**src/rtl/rx_frame_loader.sv**
```systemverilog
// rtl/rx_frame_loader.sv - serial frame decoder issuing byte writes into processor memory
module rx_frame_loader #(
    parameter int ADDR_W  = 16,
    parameter int TIMEOUT = 1000000
) (
    input  logic              clk,
    input  logic              rst,
    input  logic [7:0]        rx_data,
    input  logic              rx_valid,
    output logic              mem_we,
    output logic [ADDR_W-1:0] mem_addr,
    output logic [7:0]        mem_wdata,
    output logic              busy,
    output logic              frame_done,
    output logic              frame_err,
    output logic [1:0]        err_code
);

    localparam int GAP_W = $clog2(TIMEOUT);
    localparam logic [GAP_W-1:0] GAP_LAST = GAP_W'(TIMEOUT - 1);

    localparam logic [7:0] SYNC_BYTE = 8'hA5;
    localparam logic [7:0] CMD_WRITE = 8'h01;

    typedef enum logic [2:0] {
        S_IDLE,
        S_CMD,
        S_ADDR_HI,
        S_ADDR_LO,
        S_LEN,
        S_DATA,
        S_CHK
    } state_t;

    state_t            state, state_nx;
    logic [7:0]        addr_hi, addr_hi_nx;
    logic [ADDR_W-1:0] addr, addr_nx;
    logic [8:0]        remain, remain_nx;
    logic [7:0]        csum, csum_nx;
    logic [GAP_W-1:0]  gap, gap_nx;

    logic              we_nx;
    logic [ADDR_W-1:0] waddr_nx;
    logic [7:0]        wdata_nx;
    logic              done_nx;
    logic              err_nx;
    logic [1:0]        code_nx;
    logic              timeout_hit;

    // An arriving byte always beats the idle-gap limit in the same cycle.
    assign timeout_hit = (state != S_IDLE) && !rx_valid && (gap == GAP_LAST);
    assign busy        = (state != S_IDLE);

    always_comb begin
        state_nx   = state;
        addr_hi_nx = addr_hi;
        addr_nx    = addr;
        remain_nx  = remain;
        csum_nx    = csum;
        we_nx      = 1'b0;
        waddr_nx   = mem_addr;
        wdata_nx   = mem_wdata;
        done_nx    = 1'b0;
        err_nx     = 1'b0;
        code_nx    = err_code;
        gap_nx     = (rx_valid || state == S_IDLE || timeout_hit) ? '0 : gap + 1'b1;

        if (timeout_hit) begin
            err_nx   = 1'b1;
            code_nx  = 2'b11;
            state_nx = S_IDLE;
        end else if (rx_valid) begin
            case (state)
                S_IDLE: begin
                    if (rx_data == SYNC_BYTE) begin
                        csum_nx  = 8'h00;
                        state_nx = S_CMD;
                    end
                end
                S_CMD: begin
                    csum_nx = csum ^ rx_data;
                    if (rx_data == CMD_WRITE) begin
                        state_nx = S_ADDR_HI;
                    end else begin
                        err_nx   = 1'b1;
                        code_nx  = 2'b01;
                        state_nx = S_IDLE;
                    end
                end
                S_ADDR_HI: begin
                    csum_nx    = csum ^ rx_data;
                    addr_hi_nx = rx_data;
                    state_nx   = S_ADDR_LO;
                end
                S_ADDR_LO: begin
                    csum_nx  = csum ^ rx_data;
                    addr_nx  = ADDR_W'({addr_hi, rx_data});
                    state_nx = S_LEN;
                end
                S_LEN: begin
                    csum_nx   = csum ^ rx_data;
                    remain_nx = {(rx_data == 8'h00), rx_data};
                    state_nx  = S_DATA;
                end
                S_DATA: begin
                    csum_nx   = csum ^ rx_data;
                    we_nx     = 1'b1;
                    waddr_nx  = addr;
                    wdata_nx  = rx_data;
                    addr_nx   = addr + ADDR_W'(1);
                    remain_nx = remain - 9'd1;
                    if (remain == 9'd1) begin
                        state_nx = S_CHK;
                    end
                end
                S_CHK: begin
                    if (rx_data == csum) begin
                        done_nx = 1'b1;
                    end else begin
                        err_nx  = 1'b1;
                        code_nx = 2'b10;
                    end
                    state_nx = S_IDLE;
                end
                default: state_nx = S_IDLE;
            endcase
        end
    end

    always_ff @(posedge clk or negedge rst) begin
        if (!rst) begin
            state      <= S_IDLE;
            addr_hi    <= 8'h00;
            addr       <= '0;
            remain     <= 9'd0;
            csum       <= 8'h00;
            gap        <= '0;
            mem_we     <= 1'b0;
            mem_addr   <= '0;
            mem_wdata  <= 8'h00;
            frame_done <= 1'b0;
            frame_err  <= 1'b0;
            err_code   <= 2'b00;
        end else begin
            state      <= state_nx;
            addr_hi    <= addr_hi_nx;
            addr       <= addr_nx;
            remain     <= remain_nx;
            csum       <= csum_nx;
            gap        <= gap_nx;
            mem_we     <= we_nx;
            mem_addr   <= waddr_nx;
            mem_wdata  <= wdata_nx;
            frame_done <= done_nx;
            frame_err  <= err_nx;
            err_code   <= code_nx;
        end
    end

endmodule
```
**config.mk**
```make
export PLATFORM = ihp-sg13g2
export DESIGN_NAME = rx_frame_loader
export DESIGN_NICKNAME = d
export VERILOG_FILES = /design/src/rtl/rx_frame_loader.sv
export SDC_FILE = /design/constraint.sdc
export NUM_CORES = 1
export LEC_CHECK = 0
export ABC_AREA = 1
export BUFFER_PORTS_ARGS = -buffer_cell sg13g2_buf_2
export CORE_MARGIN = 20
export CORE_UTILIZATION = 63
export DETAILED_ROUTE_END_ITERATION = 6
export HOLD_SLACK_MARGIN = 0.03
export PLACE_DENSITY = 0.94
export SLEW_MARGIN = 20
export SYNTH_ARGS = -nofsm -noshare
export SYNTH_HDL_FRONTEND = slang
export SYNTH_SLANG_ARGS = --single-unit
```
**constraint.sdc**
```tcl
create_clock -name clk -period 2.65 [get_ports clk]
set_input_delay 0.3975 -clock clk [delete_from_list [all_inputs] [get_ports clk]]
set_output_delay 0.3975 -clock clk [all_outputs]
set_load 0.1 [all_outputs]
```
## After elaboration in Yosys (flattened, before gate mapping)

Index checks and enable logic that the tools add are counted.

| word-level totals | value |
|---|---|
| bits in registers | 93 |
| logic and storage cells | 82 |
| output and inout bits | 30 |

| cells by class | value |
|---|---|
| bitwise logic cells | 2 |
| eq/ne operators | 16 |
| mux-type cells | 28 |
| add/subtract/negate cells | 3 |
| reduce and logical (&&, ||, !) cells | 21 |

Operators with widths:

| kind | count |
|---|---|
| $pmux 16 s2 | 1 |
| $add 20x1->20 const B | 1 |
| $eq 20x20->1 const B | 1 |
| $mux 20 | 1 |
| $pmux 3 s6 | 1 |
| $pmux 9 s2 | 1 |
| $add 16x1->16 const B | 1 |
| $pmux 8 s2 | 1 |
| $reduce_and 3->1 | 5 |
| $mux 3 | 4 |
| $mux 1 | 11 |
| $mux 2 | 5 |
| $eq 3x3->1 const B | 3 |
| $eq 9x1->1 const B | 1 |
| $ne 3x3->1 const B | 3 |
| $sub 9x1->9 const B | 1 |
| $eq 8x1->1 const B | 1 |
| $eq 8x8->1 | 1 |
| $eq 8x8->1 const B | 1 |
| $logic_not 8->1 | 1 |
| $mux 8 | 1 |
| $reduce_and 4->1 | 2 |
| $reduce_bool 2->1 | 4 |
| $xor 8x8->8 | 1 |
| 13 further kinds | 17 |

## Logic depth before layout (Yosys ltp)

Gate-level depths: netlist of run 1.

| depth | value |
|---|---|
| depth in word-level cells | 5 |
| gate-level depth with buffers | 11 |
| depth with buffers taken out | 11 |

## Worst setup path after synthesis of run 1

Ideal clock, no wire load.

| path | value |
|---|---|
| path type | register to register |
| start | register state[1] |
| end | register gap[10] |
| library setup time | 0.132 ns |
| period minus slack after synthesis | 1.481 ns |
| slack | 1.169 ns |
| cell stages (with the launch flop) | 9 |
| arrival | 1.349 ns |
| cells stage by stage | dfrbpq_1 -> buf_1 -> inv_1 -> nand2_1 -> buf_1 -> nand2_1 -> buf_1 -> buf_1 -> nor3_1 |

| on the way | value |
|---|---|
| cells in the longest elaborated chain, start to end | 5 |
| elaborated cells on any way between the ends | 7 |

Ends and longest elaborated chain:

| element | line | source |
|---|---|---|
| start, declared | 35 | `state_t state, state_nx;` |
| start signal, assigned | 145 | `state <= state_nx;` |
| $reduce_bool 3->1 | - |  |
| named net busy | 13 | `output logic busy,` |
| $logic_and 1x1->1 (2 in series) | 51 | `assign timeout_hit = (state != S_IDLE) && !rx_valid && (gap == GAP_LAST);` |
| $logic_or 1x1->1 | 66 | `gap_nx = (rx_valid \|\| state == S_IDLE \|\| timeout_hit) ? '0 : gap + 1'b1;` |
| $mux 20 | 66 |  |
| named net gap_nx[10] | 40 | `logic [GAP_W-1:0] gap, gap_nx;` |
| end signal, assigned | 150 | `gap <= gap_nx;` |
| end, declared | 40 |  |

The timed path passes the listed nets, and every way through them passes these cells.
A chain may end at the register's enable or synchronous reset.

## Worst setup path after layout of run 1

| path | value |
|---|---|
| start | register state[0] |
| end | register mem_wdata[3] |

| on the way | value |
|---|---|
| cells in the longest elaborated chain, start to end | 5 |
| elaborated cells on any way between the ends | 6 |

Ends and longest elaborated chain:

| element | line | source |
|---|---|---|
| $reduce_bool 3->1 | 51 |  |
| $logic_and 1x1->1 (2 in series) | 51 |  |
| $not 1->1 (no line) | - |  |
| $reduce_and 3->1 (no line) (*) | - |  |
| end signal, assigned | 153 | `mem_wdata <= wdata_nx;` |
| end, declared | 12 | `output logic [7:0] mem_wdata,` |

Every way passes the cells marked *; elsewhere a longest branch is shown, timed or not.

==> reports/metrics.cfg, run 1 <==
[critical_path]
crit_arrival_ns=2.25
required_ns=2.85
cp_max_fo=8
startpoint_type=flop
crit_top_cell=buf_1
crit_path_end_kind=flop
cp_slowest_stage_delay_ns=0.33
critPathKind=flop to flop
crit_chain=inv_1 > nor3_1 > inv_1 > buf_1 > nor2_1 > buf_1 > buf_1 > buf_1 > nor2_1 > a21oi_1
slowest_stage=nor3_1

[status]
violations=max-fanout violations
status=finished with violations

[placed_design]
placed_area_um2=8680
hpwl_mm=11.5
port_buffers=40
preCtsSetupSlack_ns=0.748
place_congestion=0.496

[global_routing]
gr-usage-all-layers_pct=8.83
antenna_found_initial=0
grt_max_degree=17
grt-ovfl-total=0
grt_pass1_vias=3889
grt_first_pass_wirelength_mm=24.4

[logic_synthesis]
synth_sequential_area_ratio_pct=55.6
synth_cell_types=24
syn-mean-instance-area_um2=15.3
synth_compound_area_share_pct=13.4
ys_warn_count=1
synthMuxAreaShare_pct=0
syn_area_um2=8190
yosys_register_bits=93
syn_nets=546
synth-simple-area-share_pct=21.5
synth_comb_area_leader=simple AND/OR/NAND/NOR gates
synth-xor-area-share_pct=1.95
synthCells=535

[clock_network]
clk_path_buf_depth=2
clock_latency_ns=0.34
cts_hold_buf=0
clkSinkCount=93
cts_tree=done
postCtsSetupBuffers=0
cts_resized=0
root_buffer=buf_4
cts_max_level=4
cts.clk_slew.worst_paths_ns=0.04
cts_made_buffers=17

[sta]
relSlewSlack_pct=85.8
slew_violations=0
setup_tns_ns=0
setup_viol=0
rsz0062_at_grt=false
worst_pin_slew_ns=0.355
clock.fmax_mhz=489
period_share_pct=77.2
drv_fanout=1
hold_viol=0
fin_ws_ns=0.605
layout_min_cycle_time_ns=2.04
clock_skew_ns=0.00876

[routing]
initialDrtViolationCount=274
drt-pass1-iter-count=4
ant_nets=0
avgViaCountPerCell=6.55
routed-via-count=4019
drc=0
wl_per_cell_um=24.4
routed_wl_mm=15.0

[floorplanning]
rows=29
die_width_um=154
dieArea_um2=23700
initial_core_util_pct=65.7
die_h_um=154
coreArea_um2=12500
io_pins=41
num_tap_cells=0

[run]
maxCapViolations=0

[power_and_ir_drop]
irDropWorstVdd_mv=9.49
power.total_mw=5.19
power.leakage_nw=276
p_per_area_nw_per_um2=571

[layout]
drive_above_1_share_pct=11.1
syn_to_final_growth_pct=11.0
fill_cells=489
stdcell_area_um2=9090
multiInputGateArea_um2=3020
nets=624
regArea_um2=4560
diodes=0

[hold_path]
hold_path.class=flop to flop

## critical path, delay by kind of cell (launching register included)
family	cells	cell delay (ns)
simple gates	3	0.62
compound gates	1	0.08
buf+inv	6	0.98
flops	1	0.22
## registers in the layout, indices dropped and copies added, names as in the netlist
register / count
addr: 16
mem_wdata: 8
state: 3
err_code: 2
gap: 20
addr_hi: 8
mem_addr: 16
csum: 8
mem_we: 1
frame_err: 1
remain: 9
frame_done: 1
## path summary, 6_finish.rpt
check,from,end,slack (ns),depth (start not counted)
setup / recovery,state[0],mem_wdata[3],0.61,10
hold / removal,gap[0],gap[0],0.29,1
setup reg to reg,state[0],mem_wdata[3],0.61,10
hold reg to reg,gap[0],gap[0],0.29,1
max in group asynchronous,rst,addr[12],1.60,4
min in group asynchronous,rst,csum[7],0.31,1
## kinds of logic (layout without fill, tap and decap cells)
group | after synthesis | count (layout)
buf+inv | 103 | 182
xor+xnor | 11 | 11
flops | 93 | 93
compound gates | 117 | 117
simple gates | 211 | 211
## per-layer routing
layer   share of wire [%]  vias up  track usage (%)  wire length (µm)
Metal3                 40      182             12.4              6050
Metal2                 53     1839             24.1              7930
Metal1                  -     1994                -                 -
Metal4                6.4        4            0.232               953
Metal5               0.11        -                0                17
## cell usage in the layout, fill, tap and decap left out, drive strengths merged
| cell type | instances |
|---|---|
| buf | 98 |
| dfrbpq | 93 |
| inv | 84 |
| nor2 | 81 |
| o21ai | 58 |
| nand2 | 49 |
| a21oi | 43 |
| nor3 | 32 |
| nand3 | 28 |
| a22oi | 12 |
| nand4 | 9 |
| xor2 | 8 |
| nor4 | 6 |
| a21o | 4 |
| nand2b | 3 |
| xnor2 | 3 |
| nor2b | 1 |
| and3 | 1 |
| and2 | 1 |
## where the power goes
group | switching, mW | internal (mW) | total, mW
registers | 0.186 | 2.56 | 2.74
logic | 1.27 | 0.377 | 1.65
clock network | 0.340 | 0.458 | 0.798
total | 1.80 | 3.39 | 5.19
## synth_stat cells
cell | instances | share of area, %
nand2b_1 | 3 | 0.33
a22oi_1 | 12 | 1.6
a21o_1 | 4 | 0.62
o21ai_1 | 58 | 6.4
nor3_1 | 27 | 3.0
and3_1 | 1 | 0.16
nor2b_2 | 1 | 0.16
and2_1 | 1 | 0.11
nor2_1 | 80 | 7.1
nand2_2 | 3 | 0.40
nor3_2 | 5 | 1.0
buf_2 | 5 | 0.55
buf_1 | 17 | 1.5
nor2_2 | 1 | 0.13
nor4_1 | 6 | 0.80
nand2_1 | 46 | 4.1
xnor2_1 | 3 | 0.53
inv_1 | 80 | 5.3
a21oi_1 | 43 | 4.8
inv_2 | 1 | 0.089
dfrbpq_1 | 93 | 56
xor2_1 | 8 | 1.4
nand3_1 | 28 | 3.1
nand4_1 | 9 | 1.2
## cell type report
type                       count  area share, %
sequential                    93           50.1
multi-input combinational    339           33.2
clock inverter                 3          0.180
clock buffer                  17           4.31
inverter                      81           4.87
timing repair buffer          81           7.27
## through the flow
| stage | hold WS [ns] | std cells | utilization (%) |
|---|---|---|---|
| 5_1_grt | 0.288 | 614 | 72.9 |
| 4_1_cts | 0.298 | 614 | 72.9 |
| 6_report | 0.295 | 614 | 72.9 |
| 2_1_floorplan | 0.259 | 535 | - |
| 3_3_place_gp | 0.270 | 594 | 69.6 |
| 3_5_place_dp | 0.286 | 594 | 69.6 |
(Power assumes the default switching activity.)
==> run 2: changes to the inputs <==
--- a/config.mk
+++ b/config.mk
@@ -8,10 +8,10 @@
 export ABC_AREA = 1
 export BUFFER_PORTS_ARGS = -buffer_cell sg13g2_buf_2
 export CORE_MARGIN = 20
-export CORE_UTILIZATION = 63
+export CORE_UTILIZATION = 59
 export DETAILED_ROUTE_END_ITERATION = 6
 export HOLD_SLACK_MARGIN = 0.03
-export PLACE_DENSITY = 0.94
+export PLACE_DENSITY = 0.89
 export SLEW_MARGIN = 20
 export SYNTH_ARGS = -nofsm -noshare
 export SYNTH_HDL_FRONTEND = slang
==> constraint.sdc (replaced) <==
create_clock -name clk -period 2.01 [get_ports clk]
set_input_delay 0.3015 -clock clk [delete_from_list [all_inputs] [get_ports clk]]
set_output_delay 0.3015 -clock clk [all_outputs]
set_load 0.1 [all_outputs]
==> run 2 against run 1 <==
  * The flow still finishes with violations (max-fanout violations)
  * Critical path depth grew 1
  * Non-clock buffer count up 4
  * Clock power grew 32%
  * Maximum frequency rose by 17%
  * Sequential share of layout area is 0.22 points lower
  * Combinational power increased by 30%
  * Power is 31% higher
  * Core utilization is 4.4 points lower
  * Die area is 5.0% higher
  * Routed wire length shrank 4.3%
  * Largest cell class unchanged
==> reports/metrics.cfg, run 2 (synthesis results as in run 1) <==
[status]
status=finished with violations
violations=max-fanout violations

[power_and_ir_drop]
pwr-share-comb_pct=31.6
switching_share_pct=34.2
p_per_area_nw_per_um2=746
switching_power_mw=2.33
power.leakage_nw=322
p_int_mw=4.48
p_seq_share_pct=53.0
irDropWorstVdd_mv=12.6
p_clk_share_pct=15.4

[placed_design]
port_buffers=40
hpwl_mm=11.3
preCtsSetupSlack_ns=0.223
place_congestion=0.484

[routing]
drt-pass1-iter-count=4
wl_metal4_um=465
wl_metal3_mm=6.01
avgViaCountPerCell=6.34
ant_nets=0
top_layer_used=Metal5
routed-via-count=3919
routed_wl_mm=14.3
wl_metal2_mm=7.81
wl_per_cell_um=23.2
drc=0
initialDrtViolationCount=201

[floorplanning]
initial_core_util_pct=61.4
die_h_um=158
dieArea_um2=24900
coreArea_um2=13300
num_tap_cells=0
die_width_um=158
io_pins=41
rows=30

[critical_path]
cp_slowest_stage_delay_ns=0.27
crit_top_cell=nand2_1
crit_chain=nand2_2 > nor3_1 > nand4_1 > nor3_2 > nand4_1 > nor3_2 > nand2_1 > nand2_1 > nand3_1 > nand2b_1 > nand2_1
startpoint_type=flop
endpoint=addr[15]
timing.rr.start=addr[0]
worstRegToRegCells=11
ff2ff_setup_slack_ns=0.27
crit_path_end_kind=flop
critPathKind=flop to flop
r2r-end=addr[15]
slowest_stage=nand4_1
startpoint=addr[0]
cp_max_fo=5
required_ns=2.23
crit_arrival_ns=1.96

[global_routing]
antenna_found_initial=0
grt_max_degree=17
grt_first_pass_wirelength_mm=22.5
grt-ovfl-total=0
grt_pass1_vias=3718
gr-usage-all-layers_pct=7.83

[clock_network]
cts_hold_buf=0
clk_path_buf_depth=2
cts.clk_slew.worst_paths_ns=0.04
postCtsSetupBuffers=0
cts_tree=done
cts_max_level=4
cts_resized=0
cts_made_buffers=17
root_buffer=buf_4
clock_latency_ns=0.33
clkSinkCount=93

[run]
maxCapViolations=0

[sta]
relSlewSlack_pct=87.3
slew_violations=0
setup_viol=0
layout_min_cycle_time_ns=1.74
fin_ws_ns=0.268
period_share_pct=86.6
drv_fanout=1
clock.fmax_mhz=574
hold_viol=0
setup_tns_ns=0
clock_skew_ns=0.00424
worst_pin_slew_ns=0.318
rsz0062_at_grt=false

[hold_path]
hold_path.class=input pin to asynchronous set/reset pin

[layout]
final_core_util_pct=68.4
drive_above_1_share_pct=11.5
final_common_cell=dfrbpq_1
largest_register=gap
nets=628
diodes=0
largest_register_ffs=20
final_cell_mix=dfrbpq_1, inv_1, nor2_1, o21ai_1, nand2_1
top_regs=gap (20), addr (16), mem_addr (16)
syn_to_final_growth_pct=11.5

## run 2: cell count changes in the layout (fill, tap and decap cells not counted)
| cell | delta |
|---|---|
| buf_1 | +2 |
| buf_2 | +2 |
| nor3_1 | -1 |
| nor3_2 | +1 |
## run 2: power groups by stage
stage                     clock (mW)  sequential, mW  combinational (mW)
final                           1.05            3.61                2.15
after detailed placement           0            3.63                2.13
after floorplan                    0            4.43               0.800
after CTS                       1.06            3.61                2.15
after global placement             0            3.60                2.08
after global routing            1.11            3.65                2.30
## run 2: area by class of cell
type                            instances  area [µm²]
Inverter                               81         443
Clock buffer                           17         392
Multi-Input combinational cell        339        3030
Fill cell                             585        4210
Timing Repair Buffer                   85         693
Clock inverter                          3        16.3
Sequential cell                        93        4560
## run 2: worst max-delay path, delay by kind of cell (launching register included)
family        cells  cell delay [ns]
flops             1             0.22
simple gates     11             1.40
## run 2: layer usage
metal   vias to the layer above  track usage (%)
Metal3                      112             11.8
Metal4                        4           0.0559
Metal1                     1997                -
Metal2                     1806             20.4
Metal5                        -                0
## run 2: through the flow
| stage | hold slack, ns | cell area, µm² | cells | total power, mW |
|---|---|---|---|---|
| finish | 0.213 | 9130 | 618 | 6.81 |
| global route | 0.197 | 9130 | 618 | 7.06 |
| CTS | 0.201 | 9120 | 618 | 6.81 |
| detailed placement | 0.281 | 8710 | 598 | 5.76 |
| global placement | 0.268 | 8710 | 598 | 5.68 |
| floorplan | 0.259 | 8190 | 535 | 5.23 |
## run 2: how the worst min path moves through the flow
stage,start,endpoint,slack (ns)
2_1_floorplan,gap[0],gap[0],0.26
3_3_place_gp,gap[0],gap[0],0.27
3_5_place_dp,gap[0],gap[0],0.28
4_1_cts,rst,csum[7],0.20
5_1_grt,rst,csum[7],0.20
6_report,rst,csum[7],0.21
